File: config.mk
export PLATFORM = ihp-sg13g2
export DESIGN_NAME = id_rn_elastic_reg
export DESIGN_NICKNAME = d
export VERILOG_FILES = /design/src/rtl/id_rn_pkg.sv /design/src/rtl/id_rn_group_slot.sv /design/src/rtl/id_rn_elastic_reg.sv
export SDC_FILE = /design/constraint.sdc
export NUM_CORES = 1
export LEC_CHECK = 0
export ABC_CLOCK_PERIOD_IN_PS = 1490
export BUFFER_PORTS_ARGS = -buffer_cell sg13g2_buf_2
export CORE_ASPECT_RATIO = 1.1
export CORE_UTILIZATION = 26
export CTS_BUF_LIST = sg13g2_buf_2 sg13g2_buf_4 sg13g2_buf_8
export CTS_CLUSTER_SIZE = 6
export DETAILED_ROUTE_END_ITERATION = 12
export SLEW_MARGIN = 20
export SYNTH_ARGS = -nofsm -noshare
export SYNTH_HDL_FRONTEND = slang
export SYNTH_SLANG_ARGS = --single-unit
File: constraint.sdc
create_clock -name clk -period 1.49 [get_ports clk]
set_clock_uncertainty 0.15 [all_clocks]
set_input_delay 0.298 -clock clk [delete_from_list [all_inputs] [get_ports clk]]
set_output_delay 0.298 -clock clk [all_outputs]
set_load 0.02 [all_outputs]
File: src/rtl/id_rn_pkg.sv
// Shared definitions for the ID->RN elastic pipeline register.
// Holds the lane width calculation, lane field offsets and occupancy states.
package id_rn_pkg;

    // Occupancy states; the encoding doubles as the occupancy count.
    typedef enum logic [1:0] {
        EMPTY = 2'd0,
        ONE   = 2'd1,
        FULL  = 2'd2
    } occ_state_t;

    // Lane layout, MSB to LSB: {aluop, regw, src1, src2, rdst, imm}.
    function automatic int lane_w(input int aluop_w,
                                  input int reg_w,
                                  input int imm_w);
        return aluop_w + 1 + 3 * reg_w + imm_w;
    endfunction

    function automatic int off_imm();
        return 0;
    endfunction

    function automatic int off_rdst(input int imm_w);
        return imm_w;
    endfunction

    function automatic int off_src2(input int reg_w,
                                    input int imm_w);
        return imm_w + reg_w;
    endfunction

    function automatic int off_src1(input int reg_w,
                                    input int imm_w);
        return imm_w + 2 * reg_w;
    endfunction

    function automatic int off_regw(input int reg_w,
                                    input int imm_w);
        return imm_w + 3 * reg_w;
    endfunction

    function automatic int off_aluop(input int reg_w,
                                     input int imm_w);
        return imm_w + 3 * reg_w + 1;
    endfunction

endpackage

File: src/rtl/id_rn_group_slot.sv
// Single fetch-group register {lane_valid, bundle, pc, gtag}.
// Ports: clk, rst, clr (drops lane valids only), load, d_* inputs, q_* outputs.
module id_rn_group_slot #(
    parameter int LANES  = 4,
    parameter int BW     = 228,
    parameter int PC_W   = 32,
    parameter int GTAG_W = 4
) (
    input  logic              clk,
    input  logic              rst,
    input  logic              clr,
    input  logic              load,
    input  logic [LANES-1:0]  d_lane_valid,
    input  logic [BW-1:0]     d_bundle,
    input  logic [PC_W-1:0]   d_pc,
    input  logic [GTAG_W-1:0] d_gtag,
    output logic [LANES-1:0]  q_lane_valid,
    output logic [BW-1:0]     q_bundle,
    output logic [PC_W-1:0]   q_pc,
    output logic [GTAG_W-1:0] q_gtag
);

    always_ff @(posedge clk) begin
        if (rst) begin
            q_lane_valid <= '0;
            q_bundle     <= '0;
            q_pc         <= '0;
            q_gtag       <= '0;
        end else if (clr) begin
            // Payload is kept; only the lane valids are dropped.
            q_lane_valid <= '0;
        end else if (load) begin
            q_lane_valid <= d_lane_valid;
            q_bundle     <= d_bundle;
            q_pc         <= d_pc;
            q_gtag       <= d_gtag;
        end
    end

endmodule

File: src/rtl/id_rn_elastic_reg.sv
// N-lane decode->rename register with valid/ready handshake and skid slot.
// Ports: clk, rst, flush, in_* (from ID), out_* (to RN), occupancy.
module id_rn_elastic_reg
    import id_rn_pkg::*;
#(
    parameter  int LANES   = 4,
    parameter  int ALUOP_W = 9,
    parameter  int REG_W   = 5,
    parameter  int IMM_W   = 32,
    parameter  int PC_W    = 32,
    parameter  int GTAG_W  = 4,
    localparam int LANE_W  = lane_w(ALUOP_W, REG_W, IMM_W),
    localparam int BW      = LANES * LANE_W
) (
    input  logic              clk,
    input  logic              rst,
    input  logic              flush,
    input  logic              in_valid,
    output logic              in_ready,
    input  logic [LANES-1:0]  in_lane_valid,
    input  logic [BW-1:0]     in_bundle,
    input  logic [PC_W-1:0]   in_pc,
    output logic              out_valid,
    input  logic              out_ready,
    output logic [LANES-1:0]  out_lane_valid,
    output logic [BW-1:0]     out_bundle,
    output logic [PC_W-1:0]   out_pc,
    output logic [GTAG_W-1:0] out_gtag,
    output logic [1:0]        occupancy
);

    occ_state_t        state;
    occ_state_t        state_n;
    logic [GTAG_W-1:0] tag;

    logic accept;
    logic store;
    logic consume;
    logic main_load;
    logic main_from_skid;
    logic skid_load;

    logic [LANES-1:0]  main_lv;
    logic [LANES-1:0]  skid_lv;
    logic [BW-1:0]     skid_bundle;
    logic [PC_W-1:0]   skid_pc;
    logic [GTAG_W-1:0] skid_gtag;

    logic [LANES-1:0]  main_d_lv;
    logic [BW-1:0]     main_d_bundle;
    logic [PC_W-1:0]   main_d_pc;
    logic [GTAG_W-1:0] main_d_gtag;

    // Ready depends only on state, never on out_ready.
    assign in_ready  = (state != FULL);
    assign out_valid = (state != EMPTY);
    assign occupancy = state;

    assign accept  = in_valid & in_ready;
    // All-invalid groups are swallowed here.
    assign store   = accept & (|in_lane_valid);
    assign consume = out_valid & out_ready;

    always_comb begin
        state_n        = state;
        main_load      = 1'b0;
        main_from_skid = 1'b0;
        skid_load      = 1'b0;
        if (flush) begin
            state_n = EMPTY;
        end else begin
            case (state)
                EMPTY: begin
                    if (store) begin
                        main_load = 1'b1;
                        state_n   = ONE;
                    end
                end
                ONE: begin
                    if (store && consume) begin
                        main_load = 1'b1;
                    end else if (store) begin
                        skid_load = 1'b1;
                        state_n   = FULL;
                    end else if (consume) begin
                        state_n = EMPTY;
                    end
                end
                FULL: begin
                    if (consume) begin
                        main_load      = 1'b1;
                        main_from_skid = 1'b1;
                        state_n        = ONE;
                    end
                end
                default: state_n = EMPTY;
            endcase
        end
    end

    always_ff @(posedge clk) begin
        if (rst) begin
            state <= EMPTY;
            tag   <= '0;
        end else begin
            state <= state_n;
            // Flush does not rewind the tag; a discarded group takes none.
            if (store && !flush) begin
                tag <= tag + GTAG_W'(1);
            end
        end
    end

    assign main_d_lv     = main_from_skid ? skid_lv     : in_lane_valid;
    assign main_d_bundle = main_from_skid ? skid_bundle : in_bundle;
    assign main_d_pc     = main_from_skid ? skid_pc     : in_pc;
    assign main_d_gtag   = main_from_skid ? skid_gtag   : tag;

    id_rn_group_slot #(
        .LANES  (LANES),
        .BW     (BW),
        .PC_W   (PC_W),
        .GTAG_W (GTAG_W)
    ) u_main (
        .clk          (clk),
        .rst          (rst),
        .clr          (flush),
        .load         (main_load),
        .d_lane_valid (main_d_lv),
        .d_bundle     (main_d_bundle),
        .d_pc         (main_d_pc),
        .d_gtag       (main_d_gtag),
        .q_lane_valid (main_lv),
        .q_bundle     (out_bundle),
        .q_pc         (out_pc),
        .q_gtag       (out_gtag)
    );

    id_rn_group_slot #(
        .LANES  (LANES),
        .BW     (BW),
        .PC_W   (PC_W),
        .GTAG_W (GTAG_W)
    ) u_skid (
        .clk          (clk),
        .rst          (rst),
        .clr          (flush),
        .load         (skid_load),
        .d_lane_valid (in_lane_valid),
        .d_bundle     (in_bundle),
        .d_pc         (in_pc),
        .d_gtag       (tag),
        .q_lane_valid (skid_lv),
        .q_bundle     (skid_bundle),
        .q_pc         (skid_pc),
        .q_gtag       (skid_gtag)
    );

    assign out_lane_valid = out_valid ? main_lv : '0;

endmodule

File: ihp-sg13g2_excerpts/config.mk
# Excerpt of ihp-sg13g2/config.mk
# The design's config.mk overrides what is set with ?=.
export DONT_USE_CELLS += \
sg13g2_lgcp_1 \
sg13g2_sighold \
sg13g2_slgcp_1 \
sg13g2_dfrbp_2
export IO_PLACER_V ?= Metal2
export IO_PLACER_H ?= Metal3
export MIN_ROUTING_LAYER    ?= Metal2
export MAX_ROUTING_LAYER    ?= Metal5
File: ihp-sg13g2_excerpts/tech.lef
# Excerpt of ihp-sg13g2/lef/sg13g2_tech.lef
LAYER Metal1
  TYPE ROUTING ;
  DIRECTION HORIZONTAL ;
  PITCH 0.42 ;
  WIDTH 0.16 ;
END Metal1
LAYER Metal2
  TYPE ROUTING ;
  DIRECTION VERTICAL ;
  PITCH 0.48 ;
  WIDTH 0.20 ;
END Metal2
LAYER Metal3
  TYPE ROUTING ;
  DIRECTION HORIZONTAL ;
  PITCH 0.42 ;
  WIDTH 0.20 ;
END Metal3
LAYER Metal4
  TYPE ROUTING ;
  DIRECTION VERTICAL ;
  PITCH 0.48 ;
  WIDTH 0.20 ;
END Metal4
LAYER Metal5
  TYPE ROUTING ;
  DIRECTION HORIZONTAL ;
  PITCH 0.42 ;
  WIDTH 0.20 ;
END Metal5
# Excerpt of ihp-sg13g2/lef/sg13g2_stdcell.lef
SITE CoreSite
  CLASS CORE ;
  SIZE 0.48 BY 3.78 ;
END CoreSite
File: ihp-sg13g2_excerpts/setRC.tcl
# Excerpt of ihp-sg13g2/setRC.tcl
# Resistance in kohm and capacitance in pF, per um of wire. Final timing uses extracted values instead.
set_layer_rc -layer Metal2 -resistance 2.53519E-03 -capacitance 1.69121E-04
set_layer_rc -layer Metal3 -resistance 1.54329E-03 -capacitance 1.82832E-04
set_layer_rc -layer Metal4 -resistance 6.31424E-04 -capacitance 1.66454E-04
set_layer_rc -layer Metal5 -resistance 6.84051E-04 -capacitance 8.57431E-05
set_wire_rc -signal -resistance 2.07259E-03 -capacitance 1.73072E-04
set_wire_rc -clock -resistance 2.48603E-03 -capacitance 1.44812E-04
File: ihp-sg13g2_excerpts/cells.lib
/* Excerpt of the cell library that the flow read, with its values unchanged. Cells: for some kinds
   of gate, the type with the most total area after synthesis of the first run. Some cells of the
   worst setup path after layout of the first run are included. Some of that path's arcs have their
   delay table, in full. Further tables are examples, with their first few index points only. Other
   cells, attributes and tables are omitted. */
/* ihp-sg13g2/lib/sg13g2_stdcell_typ_1p20V_25C.lib */
library (sg13g2_stdcell_typ_1p20V_25C) {
  delay_model : table_lookup;
  capacitive_load_unit (1,pf);
  leakage_power_unit : "1pW";
  time_unit : "1ns";
  voltage_unit : "1V";
  input_threshold_pct_fall : 50;
  input_threshold_pct_rise : 50;
  nom_temperature : 25;
  nom_voltage : 1.2;
  output_threshold_pct_fall : 50;
  output_threshold_pct_rise : 50;
  slew_lower_threshold_pct_fall : 20;
  slew_lower_threshold_pct_rise : 20;
  slew_upper_threshold_pct_fall : 80;
  slew_upper_threshold_pct_rise : 80;
  operating_conditions (sg13g2_stdcell_typ_1p20V_25C) {
    process : 1;
    temperature : 25;
    voltage : 1.2;
  }
  lu_table_template (TIMING_DELAY_7x7ds1) {
    variable_1 : input_net_transition;
    variable_2 : total_output_net_capacitance;
  }
  power_lut_template (passive_POWER_7x1ds1) {
    variable_1 : input_transition_time;
  }
  cell (sg13g2_a21oi_1) {
    area : 9.072;
    cell_leakage_power : 114.477;
    pin (Y) {
      direction : "output";
      function : "!((A1*A2)+B1)";
    }
    pin (A1) {
      direction : "input";
      capacitance : 0.00301392;
      rise_capacitance : 0.00298592;
      fall_capacitance : 0.00304192;
    }
    pin (A2) {
      direction : "input";
      capacitance : 0.00304949;
      rise_capacitance : 0.00309582;
      fall_capacitance : 0.00300316;
    }
    pin (B1) {
      direction : "input";
      capacitance : 0.00287829;
      rise_capacitance : 0.0029488;
      fall_capacitance : 0.00280779;
    }
  }
  cell (sg13g2_a21oi_2) {
    area : 14.5152;
    pin (Y) {
      direction : "output";
      function : "!((A1*A2)+B1)";
      timing () {
        related_pin : "A2";
        timing_sense : negative_unate;
        timing_type : combinational;
        cell_fall (TIMING_DELAY_7x7ds1) {
          index_1 ("0.0186, 0.0966, 0.174, 0.3294, 0.6408, 1.263, 2.5074");
          index_2 ("0.001, 0.0468, 0.078, 0.1296, 0.216, 0.36, 0.6");
          values ( \
            "0.0407251, 0.137925, 0.202065, 0.307787, 0.48467, 0.778815, 1.269", \
            "0.0687005, 0.175312, 0.239961, 0.345859, 0.522582, 0.817359, 1.30722", \
            "0.0866366, 0.20758, 0.274904, 0.381935, 0.558917, 0.853367, 1.34405", \
            "0.11129, 0.26087, 0.336004, 0.449969, 0.630277, 0.925324, 1.41572", \
            "0.144108, 0.344108, 0.436008, 0.566609, 0.763178, 1.06845, 1.56157", \
            "0.187736, 0.467709, 0.587161, 0.751876, 0.984449, 1.32542, 1.84446", \
            "0.247789, 0.635837, 0.80511, 1.02643, 1.32488, 1.7403, 2.3329" \
          );
        }
      }
    }
    pin (A1) {
      direction : "input";
      capacitance : 0.00581304;
      rise_capacitance : 0.00575811;
      fall_capacitance : 0.00586796;
    }
    pin (A2) {
      direction : "input";
      capacitance : 0.00608028;
      rise_capacitance : 0.00617136;
      fall_capacitance : 0.0059892;
    }
    pin (B1) {
      direction : "input";
      capacitance : 0.00564011;
      rise_capacitance : 0.00578165;
      fall_capacitance : 0.00549856;
    }
  }
  cell (sg13g2_buf_4) {
    area : 14.5152;
    pin (X) {
      direction : "output";
      function : "A";
      timing () {
        related_pin : "A";
        timing_sense : positive_unate;
        timing_type : combinational;
        cell_fall (TIMING_DELAY_7x7ds1) {
          index_1 ("0.0186, 0.0966, 0.174, 0.3294, 0.6408, 1.263, 2.5074");
          index_2 ("0.001, 0.0936, 0.156, 0.2592, 0.432, 0.72, 1.2");
          values ( \
            "0.0624446, 0.126646, 0.162059, 0.219971, 0.3164, 0.47678, 0.744084", \
            "0.0998451, 0.165055, 0.200625, 0.258456, 0.354944, 0.515315, 0.782426", \
            "0.124525, 0.191821, 0.227359, 0.285247, 0.381483, 0.541902, 0.809068", \
            "0.159644, 0.231784, 0.267445, 0.325087, 0.421314, 0.581694, 0.848629", \
            "0.206049, 0.287523, 0.324136, 0.381138, 0.476863, 0.636349, 0.903047", \
            "0.260422, 0.356317, 0.393672, 0.451581, 0.546171, 0.704788, 0.970741", \
            "0.316414, 0.433542, 0.476436, 0.536923, 0.632485, 0.792146, 1.05667" \
          );
        }
      }
    }
    pin (A) {
      direction : "input";
      capacitance : 0.00370215;
      rise_capacitance : 0.0038592;
      fall_capacitance : 0.00354511;
    }
  }
  cell (sg13g2_dfrbpq_1) {
    area : 48.9888;
    cell_leakage_power : 510.516;
    pin (Q) {
      direction : "output";
      function : "IQ";
    }
    pin (CLK) {
      direction : "input";
      capacitance : 0.00276968;
      rise_capacitance : 0.00296935;
      fall_capacitance : 0.00253673;
      internal_power () {
        rise_power (passive_POWER_7x1ds1) {
          index_1 ("0.0186, 0.0966");
          values ( \
            "0.0110468, 0.0106605" \
          );
        }
      }
    }
    pin (D) {
      direction : "input";
      capacitance : 0.00141962;
      rise_capacitance : 0.00140953;
      fall_capacitance : 0.00142972;
    }
    pin (RESET_B) {
      direction : "input";
      capacitance : 0.00508666;
      rise_capacitance : 0.00509659;
      fall_capacitance : 0.00507838;
    }
    ff (IQ,IQN) {
      clear : "RESET_B'";
      clocked_on : "CLK";
      next_state : "D";
    }
  }
  cell (sg13g2_mux2_1) {
    area : 18.144;
    cell_leakage_power : 246.339;
    pin (X) {
      direction : "output";
      function : "(!S*A0)+(S*A1)";
    }
    pin (A0) {
      direction : "input";
      capacitance : 0.00278055;
      rise_capacitance : 0.00282301;
      fall_capacitance : 0.00273808;
    }
    pin (A1) {
      direction : "input";
      capacitance : 0.00288461;
      rise_capacitance : 0.0029269;
      fall_capacitance : 0.00284232;
    }
    pin (S) {
      direction : "input";
      capacitance : 0.00505031;
      rise_capacitance : 0.00509659;
      fall_capacitance : 0.00500403;
    }
  }
  cell (sg13g2_nand2_1) {
    area : 7.2576;
    cell_leakage_power : 81.2456;
    pin (Y) {
      direction : "output";
      function : "!(A*B)";
    }
    pin (A) {
      direction : "input";
      capacitance : 0.00288593;
      rise_capacitance : 0.00292764;
      fall_capacitance : 0.00284422;
    }
    pin (B) {
      direction : "input";
      capacitance : 0.00297812;
      rise_capacitance : 0.00309603;
      fall_capacitance : 0.0028602;
    }
  }
  cell (sg13g2_nor2b_1) {
    area : 9.072;
    cell_leakage_power : 130.258;
    pin (Y) {
      direction : "output";
      function : "!(A+!B_N)";
    }
    pin (A) {
      direction : "input";
      capacitance : 0.00292348;
      rise_capacitance : 0.00299738;
      fall_capacitance : 0.00284958;
    }
    pin (B_N) {
      direction : "input";
      capacitance : 0.00226593;
      rise_capacitance : 0.00229613;
      fall_capacitance : 0.00223574;
    }
  }
}
# --- Cells and area after synthesis of the first run, for the excerpt's cell types ---
synth_cell_usage:
  columns: ["cell_type", "n", "total_area_um2"]
  rows:
  - ["dfrbpq_1", 542, 26551.9]
  - ["a21oi_1", 539, 4889.8]
  - ["mux2_1", 267, 4844.4]
  - ["nand2_1", 533, 3868.3]
  - ["nor2b_1", 271, 2458.5]
  - ["buf_4", 31, 450.0]
  - ["other types (26)", 870, 8284.6]
  - ["total", 3053, 51347.5]

# --- Worst setup path after layout of the first run, arc by arc ---
# With extracted wires. A load is pins plus wire; the timer also models wire resistance, so a delay can differ from the table's value at that load.
layout_path_start:
  path_kind: "reg2reg"
  launch_clock_arrival_ns: 0.4026
layout_arcs:
  columns: ["cell_type", "arc", "edges", "input_wire_delay_ns", "input_slew_ns", "fanout", "output_load_pF", "cell_delay_ns", "out_arrival_ns"]
  rows:
  - ["dfrbpq_2", "CLK to Q", "rise to fall", 0.0000, 0.0313, 3, 0.0111, 0.1866, 0.5892]
  - ["buf_1", "A to X", "fall to fall", 0.0001, 0.0306, 1, 0.0074, 0.0734, 0.6627]
  - ["nor2b_2", "A to Y", "fall to rise", 0.0001, 0.0322, 2, 0.0166, 0.0816, 0.7444]
  - ["inv_4", "A to Y", "rise to fall", 0.0002, 0.0848, 2, 0.0216, 0.0476, 0.7922]
  - ["buf_16", "A to X", "fall to fall", 0.0002, 0.0326, 2, 0.0277, 0.0744, 0.8669]
  - ["buf_4", "A to X", "fall to fall", 0.0006, 0.0215, 1, 0.0184, 0.0758, 0.9433]
  - ["buf_16", "A to X", "fall to fall", 0.0003, 0.0282, 2, 0.0536, 0.0760, 1.0196]
  - ["buf_16", "A to X", "fall to fall", 0.0039, 0.0262, 4, 0.0923, 0.0798, 1.1032]
  - ["buf_16", "A to X", "fall to fall", 0.0095, 0.0369, 6, 0.0734, 0.0839, 1.1967]
  - ["buf_16", "A to X", "fall to fall", 0.0027, 0.0296, 2, 0.0234, 0.0723, 1.2717]
  - ["buf_16", "A to X", "fall to fall", 0.0004, 0.0207, 5, 0.0206, 0.0676, 1.3397]
  - ["o21ai_1", "A1 to Y", "fall to rise", 0.0001, 0.0199, 1, 0.0128, 0.1502, 1.4900]
  - ["a21oi_2", "A2 to Y", "rise to fall", 0.0002, 0.1602, 1, 0.0088, 0.1037, 1.5939]
  - ["mux2_1", "A0 to X", "fall to fall", 0.0002, 0.0595, 1, 0.0026, 0.1191, 1.7131]
layout_path_end:
  arrival_time_ns: 1.7132
  t_required_ns: 1.6272
  path_slack_ns: -0.0859

==> impl_metrics.py, run 1 <==
metrics = {
    "run_status": {
        "status": "finished with violations",
        "violations": "fanout limit, setup timing",
    },
    "final_layout": {
        "nFillCells": 12000,
        "diodes": 0,
        "fin_nets": 5138,
        "syn_to_final_growth_pct": 45.5,
        "stdcell_area_um2": 74700,
        "postLayoutCoreUtil_pct": 38.3,
        "drive_above_1_share_pct": 23.2,
    },
    "drt": {
        "route.metal4.wl_um": 4570,
        "dr.pass1.iters": 5,
        "wl_metal3_um": 59500,
        "wl_metal2_um": 76900,
        "viasPerCell": 5.53,
        "drc": 0,
        "vias": 27000,
        "wirelength_um": 141000,
        "wl_per_cell_um": 28.9,
        "ant_nets": 0,
        "first_iter_violations": 1534,
    },
    "sta": {
        "fin_ws_ns": -0.0859,
        "slew_headroom_pct": 76.5,
        "setup_viol": 82,
        "drv_fanout": 1,
        "rsz0062_at_grt": "true",
        "slew_violations": 0,
        "finalCritPeriodShare_pct": 106,
        "whs_ns": 0.125,
        "period_needed_ns": 1.58,
        "fmax_mhz": 635,
        "hold_viol": 0,
        "tightest_slew_ns": 0.588,
    },
    "synth": {
        "yosys.cell_count.top_type": "dfrbpq_1",
        "avgSynthCellArea_um2": 16.8,
        "synth_area_leader_cell": "dfrbpq_1",
        "synthCells": 3053,
        "synth.top_cell.area_share_pct": 51.7,
        "ys_seq_elements": 542,
        "synth.area.mux_share_pct": 9.43,
        "synth-main-ff-cell": "dfrbpq_1",
        "yosysWarnings": 1,
        "ys_top_cells_by_count": "dfrbpq_1, a21oi_1, nand2_1",
        "synth-compound-area-share_pct": 14.4,
        "synth_comb_area_leader": "simple AND/OR/NAND/NOR gates",
        "synth.cell_area_um2": 51300,
        "yosysSeqAreaShare_pct": 51.7,
        "ys_types": 32,
        "synthXorXnorAreaFrac_pct": 0.0565,
        "netlist_top_cells_area": "dfrbpq_1, a21oi_1, mux2_1, nand2_1, nor2b_1",
        "yosys.area_share.simple_pct": 17.7,
    },
    "critical_path": {
        "crit_chain": "buf_1 > nor2b_2 > inv_4 > buf_16 > buf_4 > buf_16 > buf_16 > buf_16 > buf_16 > buf_16 > o21ai_1 > a21oi_2 > mux2_1",
        "crit_family": "buffers and inverters",
        "cp-start-kind": "flop",
        "slowest_delay_ns": 0.19,
        "worstPathMaxFanout": 6,
        "slowest_stage": "dfrbpq_2",
        "crit_buf_inv": 9,
        "crit_type": "reg2reg",
        "end_kind": "flop",
        "arrival_ns": 1.71,
        "cp.required_ns": 1.63,
        "crit_top_cell": "buf_16",
    },
    "global_routing": {
        "first_global_vias": 27500,
        "grt_usage_pct": 7.68,
        "grt_overflow_total": 0,
        "grt_start_max_net_pins": 17,
        "grt_pass1_wl_um": 206000,
        "antenna_found_initial": 0,
    },
    "power": {
        "leakage_uw": 8.11,
        "p_per_area_nw_per_um2": 452,
        "irDropWorstVdd_uv": 7330,
    },
    "placement": {
        "numPortBuffers": 540,
        "dp_slack_ns": -0.397,
        "placed_cell_area_um2": 64500,
        "globalplace.congestion": 0.547,
        "dp_hpwl_um": 109000,
    },
    "clock_tree": {
        "clk_latency_ns": 0.41,
        "clkTransAtPathRegs_ns": 0.03,
        "cts_tree": "done",
        "cts_root_buf": "buf_8",
        "cts_buffer_depth": 3,
        "cts_buffers": 108,
        "htree_levels": 4,
        "cts_num_sinks": 542,
    },
    "floorplan": {
        "tap_cells": 0,
        "die_w_um": 459,
        "die_y_um": 501,
        "start_util_pct": 26.3,
        "core_area_um2": 195000,
        "rows": 122,
        "die-area_um2": 230000,
        "ios": 541,
    },
    "flow_run": {
        "cap_viol_max_count": 0,
    },
    "min_path": {
        "hold_class": "in2reg",
    },
}
[final cells by class]
class / instances / area [µm²] / area share (%)
timing repair buffer: 1480 / 19700 / 26.4
clock buffer: 114 / 2690 / 3.60
tie: 542 / 3930 / 5.26
sequential: 542 / 26600 / 35.5
inverter: 6 / 41.7 / 0.0558
multi-input combinational: 2189 / 21800 / 29.1
clock inverter: 1 / 5.44 / 0.00728
[power by group]
| part | internal, µW | switching, µW | total (µW) |
|---|---|---|---|
| Clock | 5600 | 4230 | 9840 |
| Combinational | 1870 | 1700 | 3570 |
| Sequential | 20200 | 159 | 20400 |
[worst reg2reg max path, stage by stage, from the launching register on]
cell and delay, ns:
dfrbpq_2 0.19, buf_1 0.07, nor2b_2 0.08, inv_4 0.05, buf_16 0.07, buf_4 0.08, buf_16 0.08, buf_16 0.08
buf_16 0.09, buf_16 0.07, buf_16 0.07, o21ai_1 0.15, a21oi_2 0.10, mux2_1 0.12
[per-stage QoR]
step | instances | total power (µW) | setup TNS, ns
5_1_grt | 4874 | 34800 | -28.09
6_report | 4874 | 33800 | -1.55
2_1_floorplan | 3594 | 22100 | -2.56
4_1_cts | 4828 | 33700 | -13.25
3_5_place_dp | 4433 | 23500 | -114.71
3_3_place_gp | 4422 | 23400 | -102.83
[final timing paths]
path	from	end	slack [ns]	cells after the start
setup reg to reg	occupancy[0]$_SDFFE_PP0P_	u_main.q_bundle[128]$_SDFFE_PP0P_	-0.09	13
setup / recovery	occupancy[0]$_SDFFE_PP0P_	u_main.q_bundle[128]$_SDFFE_PP0P_	-0.09	13
hold / removal	flush	tag[0]$_SDFFE_PP0P_	0.13	5
hold reg to reg	u_skid.q_pc[13]$_SDFFE_PP0P_	u_skid.q_pc[13]$_SDFFE_PP0P_	0.14	2
[layout by cell type (no fill, tap or decap), types with 2 or more instances in the layout]
cell type,count
dfrbpq_1,539
buf_4,67
a21oi_2,67
nand2b_1,6
buf_16,59
nor2b_1,269
tiehi,542
and2_1,4
inv_2,2
inv_1,4
nand3_1,269
nor3_1,3
nor2b_2,2
a21oi_1,472
a21o_1,2
nor4_1,2
o21ai_1,271
xnor2_1,2
buf_2,648
nor2_2,2
buf_8,277
buf_1,277
dlygate4sd3_1,266
dfrbpq_2,3
nand3b_1,2
nor2_1,4
nand4_1,2
nand2_1,533
mux2_1,267
[cell families (layout without fill, tap and decap cells)]
family | Yosys count | after routing
flops | 542 | 542
mux | 267 | 267
simple gates | 1106 | 1106
xor+xnor | 2 | 2
compound gates | 814 | 814
other cells | 1 | 542
buf+inv | 321 | 1601
[state kept, by name, summed over array words and instances, names as in the netlist]
name / flops
tag: 4
u_skid.q_bundle: 228
occupancy: 2
u_main.q_pc: 32
u_main.q_gtag: 4
u_skid.q_gtag: 4
u_skid.q_pc: 32
u_skid.q_lane_valid: 4
u_main.q_lane_valid: 4
u_main.q_bundle: 228
[routing by layer]
metal,vias to the layer above,share of wire (%),track usage [%]
Metal1,14000,-,-
Metal2,12400,55,19.2
Metal3,603,42,11.9
Metal4,2,3.2,0.170
Metal5,-,0.0021,0
[what timing repair did]
item,in CTS,in global routing
pin swaps,197,120
setup buffers,14,52
gates cloned,0,0
endpoints found under the hold margin,426,0
gates resized for setup,110,190
endpoints found under the setup margin,323,511
hold buffers,266,0
Power figures use the tool's default switching activity.
==> run 2: changes to the inputs <==
--- a/config.mk
+++ b/config.mk
@@ -5,13 +5,14 @@
 export SDC_FILE = /design/constraint.sdc
 export NUM_CORES = 1
 export LEC_CHECK = 0
-export ABC_CLOCK_PERIOD_IN_PS = 1490
+export ABC_CLOCK_PERIOD_IN_PS = 1300
 export BUFFER_PORTS_ARGS = -buffer_cell sg13g2_buf_2
 export CORE_ASPECT_RATIO = 1.1
 export CORE_UTILIZATION = 26
 export CTS_BUF_LIST = sg13g2_buf_2 sg13g2_buf_4 sg13g2_buf_8
 export CTS_CLUSTER_SIZE = 6
 export DETAILED_ROUTE_END_ITERATION = 12
+export GPL_ROUTABILITY_DRIVEN = 0
 export SLEW_MARGIN = 20
 export SYNTH_ARGS = -nofsm -noshare
 export SYNTH_HDL_FRONTEND = slang
==> constraint.sdc (replaced) <==
create_clock -name clk -period 1.3 [get_ports clk]
set_clock_uncertainty 0.15 [all_clocks]
set_input_delay 0.26 -clock clk [delete_from_list [all_inputs] [get_ports clk]]
set_output_delay 0.26 -clock clk [all_outputs]
set_load 0.02 [all_outputs]
==> run 2 against run 1 <==
- register-to-register slack got worse by 0.16 ns
- the run still ends with fanout limit, setup timing unresolved
- clock power rose by 14%
- power rose by 15%
- die area did not move
- non-clock buffer count rose by 70
- critical path type unchanged
- count of clock-buffer cells in the layout fell by 1
- via count rose by 1.9%
- sequential share of layout area fell by 2.7 points
- utilization rose by 3.2 points
- cell count rose by 1.5%
- highest routed layer unchanged
==> impl_metrics.py, run 2 (synthesis results as in run 1) <==
metrics = {
    "drt": {
        "ant_nets": 0,
        "drc": 0,
        "viasPerCell": 5.56,
        "dr.pass1.iters": 5,
        "vias": 27500,
        "first_iter_violations": 1567,
        "wirelength_um": 147000,
        "wl_per_cell_um": 29.8,
    },
    "critical_path": {
        "crit_family": "buffers and inverters",
        "crit_top_cell": "buf_16",
        "worstPathMaxFanout": 8,
        "end_kind": "flop",
        "r2r-start": "occupancy[0]$_SDFFE_PP0P_",
        "crit_chain": "buf_2 > nor2b_2 > inv_2 > buf_16 > buf_1 > buf_8 > buf_16 > buf_16 > buf_8 > o21ai_1 > a21oi_1 > mux2_1",
        "reg2reg_depth": 12,
        "slowest_delay_ns": 0.20,
        "crit_type": "reg2reg",
        "reg2reg_to": "u_main.q_bundle[45]$_SDFFE_PP0P_",
        "path_depth": 12,
        "r2r_setup_slack_ns": -0.24,
        "cp.required_ns": 1.43,
        "cp-start-kind": "flop",
        "slowest_stage": "dfrbpq_2",
        "crit_buf_inv": 8,
        "arrival_ns": 1.67,
    },
    "floorplan": {
        "die_y_um": 501,
        "ios": 541,
        "die-area_um2": 230000,
        "die_w_um": 459,
        "core_area_um2": 195000,
        "tap_cells": 0,
        "start_util_pct": 26.3,
        "rows": 122,
    },
    "sta": {
        "slew_headroom_pct": 90.4,
        "hold_viol": 0,
        "fin_ws_ns": -0.243,
        "period_needed_ns": 1.54,
        "finalCritPeriodShare_pct": 119,
        "tightest_slew_ns": 0.241,
        "setup-tns-final_ns": -69.15,
        "rsz0062_at_grt": "true",
        "whs_ns": 0.106,
        "fmax_mhz": 648,
        "setup_viol": 542,
        "drv_fanout": 1,
        "slew_violations": 0,
    },
    "global_routing": {
        "first_global_vias": 27600,
        "grt_overflow_total": 0,
        "grt_pass1_wl_um": 208000,
        "use_metal3_pct": 12.0,
        "grt_busiest_layer": "Metal2",
        "grt_usage_pct": 7.77,
        "grt_start_max_net_pins": 17,
        "metal2_usage_pct": 19.6,
        "use_metal4_pct": 0.212,
        "antenna_found_initial": 0,
    },
    "min_path": {
        "hold_class": "in2reg",
        "min_path_cells": 6,
        "hp-start": "in_valid",
        "holdPathEnd": "tag[0]$_SDFFE_PP0P_",
    },
    "clock_tree": {
        "cts_buffer_depth": 3,
        "cts_num_sinks": 542,
        "clkTransAtPathRegs_ns": 0.03,
        "htree_levels": 4,
        "clk_latency_ns": 0.40,
        "cts_buffers": 108,
        "cts_root_buf": "buf_8",
        "cts_tree": "done",
    },
    "final_layout": {
        "drive_above_1_share_pct": 33.7,
        "fin_nets": 5208,
        "diodes": 0,
        "final_common_cell": "buf_2",
        "syn_to_final_growth_pct": 57.6,
        "final_cell_mix": "buf_2, tiehi, dfrbpq_1",
        "nFillCells": 11400,
        "top_regs": "u_main.q_bundle x228, u_skid.q_bundle x228",
        "stdcell_count": 4946,
        "stdcell_area_um2": 80900,
    },
    "placement": {
        "dp_slack_ns": -0.829,
        "dp_hpwl_um": 111000,
        "placed_cell_area_um2": 65700,
        "dp.cells": 4492,
        "numPortBuffers": 540,
    },
    "flow_run": {
        "cap_viol_max_count": 0,
    },
    "power": {
        "irDropWorstVdd_uv": 18700,
        "p_per_area_nw_per_um2": 482,
        "leakage_uw": 7.91,
    },
    "run_status": {
        "violations": "fanout limit, setup timing",
        "status": "finished with violations",
    },
}
-- run 2: changes by cell type in the layout (fill, tap and decap cells not counted), moves of 5 or more --
cell,change
buf_4,+12
a21oi_2,+156
buf_2,-5
a21oi_1,-156
nand2_1,-275
nand2_2,+275
buf_1,-40
buf_16,+97
-- run 2: worst max path at each step --
stage                               from                           endpoint
6_report       occupancy[0]$_SDFFE_PP0P_   u_main.q_bundle[45]$_SDFFE_PP0P_
5_1_grt        occupancy[0]$_SDFFE_PP0P_  u_main.q_bundle[123]$_SDFFE_PP0P_
4_1_cts        occupancy[0]$_SDFFE_PP0P_                           in_ready
3_3_place_gp            in_lane_valid[2]   u_main.q_bundle[10]$_SDFFE_PP0P_
3_5_place_dp            in_lane_valid[0]        u_skid.q_pc[7]$_SDFFE_PP0P_
2_1_floorplan           in_lane_valid[1]      u_main.q_gtag[1]$_SDFFE_PP0P_
-- run 2: repair_timing --
item | CTS | global route
setup buffers | 17 | 58
gates resized for setup | 95 | 842
endpoints found under the hold margin | 516 | 1
pin swaps | 55 | 372
hold buffers | 267 | 1
setup endpoints to repair | 545 | 555
-- run 2: power by group --
| group | total, µW | switching, µW | internal, µW |
|---|---|---|---|
| clock | 11200 | 4820 | 6370 |
| sequential | 23400 | 185 | 23200 |
| combinational | 4440 | 2080 | 2360 |
| total | 39000 | 7080 | 31900 |
-- run 2: layout make-up --
cell class	count	area (µm²)	share of cell area, %
inverters	6	38.1	0.0471
multi-input cells	2189	23600	29.2
repair buffers	1550	24100	29.8
tie cells	542	3930	4.86
flip-flops and latches	542	26600	32.8
clock buffers	113	2670	3.29
clock inverters	4	21.8	0.0269
-- run 2: layer usage --
layer   vias up  routed length, µm
Metal1    14200                  -
Metal2    12600              81400
Metal3      663              61000
Metal4        2               4820
Metal5        -                 11
-- run 2: tightest hold or removal path, stage by stage --
cell	delay, ns
buf_2	0.06
inv_2	0.03
buf_1	0.10
nor4_1	0.07
xnor2_1	0.07
nor2_1	0.03
-- run 2: metrics by stage --
step | util, % | power, µW
global placement | 33.6 | 27000
CTS | 37.8 | 38700
detailed placement | 33.6 | 27000
finish | 41.4 | 39000
global route | 41.4 | 40100
floorplan | - | 25300
==> run 3: changes to the inputs <==
--- a/config.mk
+++ b/config.mk
@@ -7,12 +7,16 @@
 export LEC_CHECK = 0
 export ABC_CLOCK_PERIOD_IN_PS = 1300
 export BUFFER_PORTS_ARGS = -buffer_cell sg13g2_buf_2
+export CELL_PAD_IN_SITES_DETAIL_PLACEMENT = 0
+export CELL_PAD_IN_SITES_GLOBAL_PLACEMENT = 1
 export CORE_ASPECT_RATIO = 1.1
 export CORE_UTILIZATION = 26
 export CTS_BUF_LIST = sg13g2_buf_2 sg13g2_buf_4 sg13g2_buf_8
 export CTS_CLUSTER_SIZE = 6
 export DETAILED_ROUTE_END_ITERATION = 12
 export GPL_ROUTABILITY_DRIVEN = 0
+export GPL_TIMING_DRIVEN = 0
+export PLACE_DENSITY_LB_ADDON = 0.1
 export SLEW_MARGIN = 20
 export SYNTH_ARGS = -nofsm -noshare
 export SYNTH_HDL_FRONTEND = slang
==> run 3 against run 2 <==
- the run still ends with fanout limit, setup timing unresolved
- critical path depth is 1 higher
- setup slack worse by 0.20 ns
- first-iteration DRC count is 18% lower
- cell count is 0.81% lower
- utilization is 1.6 points lower
- clock power is 4% higher
==> impl_metrics.py, run 3 (synthesis results as in run 1) <==
metrics = {
    "floorplan": {
        "die_w_um": 459,
        "die-area_um2": 230000,
        "die_y_um": 501,
        "start_util_pct": 26.3,
        "ios": 541,
        "rows": 122,
        "core_area_um2": 195000,
        "tap_cells": 0,
    },
    "critical_path": {
        "cp.required_ns": 1.43,
        "end_kind": "flop",
        "reg2reg_depth": 12,
        "crit_type": "in2reg",
        "worstPathMaxFanout": 8,
        "cp-start-kind": "input pin",
        "arrival_ns": 1.88,
        "r2r_setup_slack_ns": -0.37,
    },
    "sta": {
        "setup-tns-final_ns": -149.71,
        "rsz0062_at_grt": "true",
        "hold_viol": 0,
        "slew_headroom_pct": 83.5,
        "tightest_slew_ns": 0.413,
        "period_needed_ns": 1.74,
        "finalCritPeriodShare_pct": 134,
        "fin_ws_ns": -0.441,
        "drv_fanout": 3,
        "slew_violations": 0,
        "setup_viol": 542,
        "fmax_mhz": 574,
    },
    "clock_tree": {
        "cts_buffers": 108,
        "cts_buffer_depth": 3,
        "clk_latency_ns": 0.42,
        "cts_tree": "done",
        "htree_levels": 4,
        "clkTransAtPathRegs_ns": 0.03,
        "cts_num_sinks": 542,
        "cts_root_buf": "buf_8",
    },
    "run_status": {
        "violations": "fanout limit, setup timing",
        "status": "finished with violations",
    },
    "power": {
        "irDropWorstVdd_uv": 28600,
        "leakage_uw": 7.88,
        "p_per_area_nw_per_um2": 506,
    },
    "drt": {
        "drc": 0,
        "viasPerCell": 5.51,
        "wl_metal3_um": 77500,
        "route.metal4.wl_um": 2720,
        "wirelength_um": 172000,
        "ant_nets": 0,
        "wl_per_cell_um": 35.0,
        "vias": 27000,
        "first_iter_violations": 1278,
        "dr.pass1.iters": 5,
        "wl_metal2_um": 91700,
    },
    "global_routing": {
        "antenna_found_initial": 2,
        "grt_usage_pct": 9.39,
        "grt_pass1_wl_um": 240000,
        "first_global_vias": 29000,
        "grt_start_max_net_pins": 17,
        "grt_overflow_total": 0,
    },
    "final_layout": {
        "top_regs": "u_main.q_bundle x228, u_skid.q_bundle x228",
        "drive_above_1_share_pct": 25.0,
        "syn_to_final_growth_pct": 51.7,
        "final_common_cell": "buf_2",
        "stdcell_count": 4906,
        "fin_nets": 5165,
        "final_cell_mix": "buf_2, tiehi, dfrbpq_1",
    },
    "placement": {
        "dp_slack_ns": -1.56,
        "numPortBuffers": 534,
        "dp_hpwl_um": 134000,
        "dp.cells": 4417,
    },
    "flow_run": {
        "cap_viol_max_count": 0,
    },
    "min_path": {
        "min_path_cells": 5,
        "hold_class": "in2reg",
    },
}
run 3: cell types whose count changed in the layout (fill, tap and decap cells not counted), sizes merged:
cell,previous run,this run
inv,10,7
antennanp,0,5
buf,1395,1354
dlygate4sd3,268,267
run 3: metrics by stage:
| step | hold WS, ns | instance area (µm²) | utilization [%] | total power (µW) |
|---|---|---|---|---|
| after detailed placement | 0.138 | 62300 | 31.9 | 26900 |
| after floorplan | 0.128 | 55400 | - | 25300 |
| after global placement | 0.136 | 60200 | 30.8 | 26700 |
| after global routing | 0.0233 | 77900 | 39.9 | 40700 |
| final | 0.0829 | 77900 | 39.9 | 39400 |
| after CTS | -0.00731 | 73800 | 37.8 | 39400 |
run 3: worst max-delay path, cell delays in order:
cell           delay, ns
buf_2               0.07
dlygate4sd3_1       0.40
inv_2               0.06
or4_2               0.25
a21o_2              0.16
buf_8               0.09
buf_16              0.09
buf_16              0.07
buf_16              0.07
buf_16              0.07
buf_16              0.07
buf_16              0.08
mux2_1              0.13
run 3: final cells by class:
| class | instances | area, µm² |
|---|---|---|
| Clock inverter | 1 | 5.44 |
| Tie cell | 542 | 3930 |
| Buffer | 301 | 5170 |
| Clock buffer | 114 | 2690 |
| Multi-Input combinational cell | 2189 | 22100 |
| Inverter | 6 | 36.3 |
| Sequential cell | 542 | 26600 |
| Timing Repair Buffer | 1206 | 17300 |
| Antenna cell | 5 | 27.2 |
| Fill cell | 12400 | 117000 |
run 3: final timing paths:
kind	from	end
hold / removal	in_lane_valid[1]	occupancy[0]$_SDFFE_PP0P_
setup reg to reg	occupancy[0]$_SDFFE_PP0P_	u_main.q_bundle[3]$_SDFFE_PP0P_
setup / recovery	in_valid	u_main.q_bundle[3]$_SDFFE_PP0P_
hold reg to reg	u_skid.q_bundle[120]$_SDFFE_PP0P_	u_skid.q_bundle[120]$_SDFFE_PP0P_
run 3: timing repair:
item	in CTS	in global routing
setup buffers	51	68
pin swaps	52	171
gates resized for setup	469	427
hold endpoints to repair	525	0
setup endpoints to repair	543	558
hold buffers	267	0
run 3: per-layer routing:
metal	vias to the layer above	track usage (%)	part of all wire, %
Metal5	-	0.00740	0.026
Metal4	4	0.145	1.6
Metal3	351	15.4	45
Metal2	12600	22.6	53
Metal1	14100	-	-
run 3: where the power goes:
| group | total (µW) | internal [µW] | switching, µW |
|---|---|---|---|
| registers | 23300 | 23200 | 158 |
| clock network | 11600 | 6430 | 5160 |
| logic | 4510 | 2350 | 2160 |
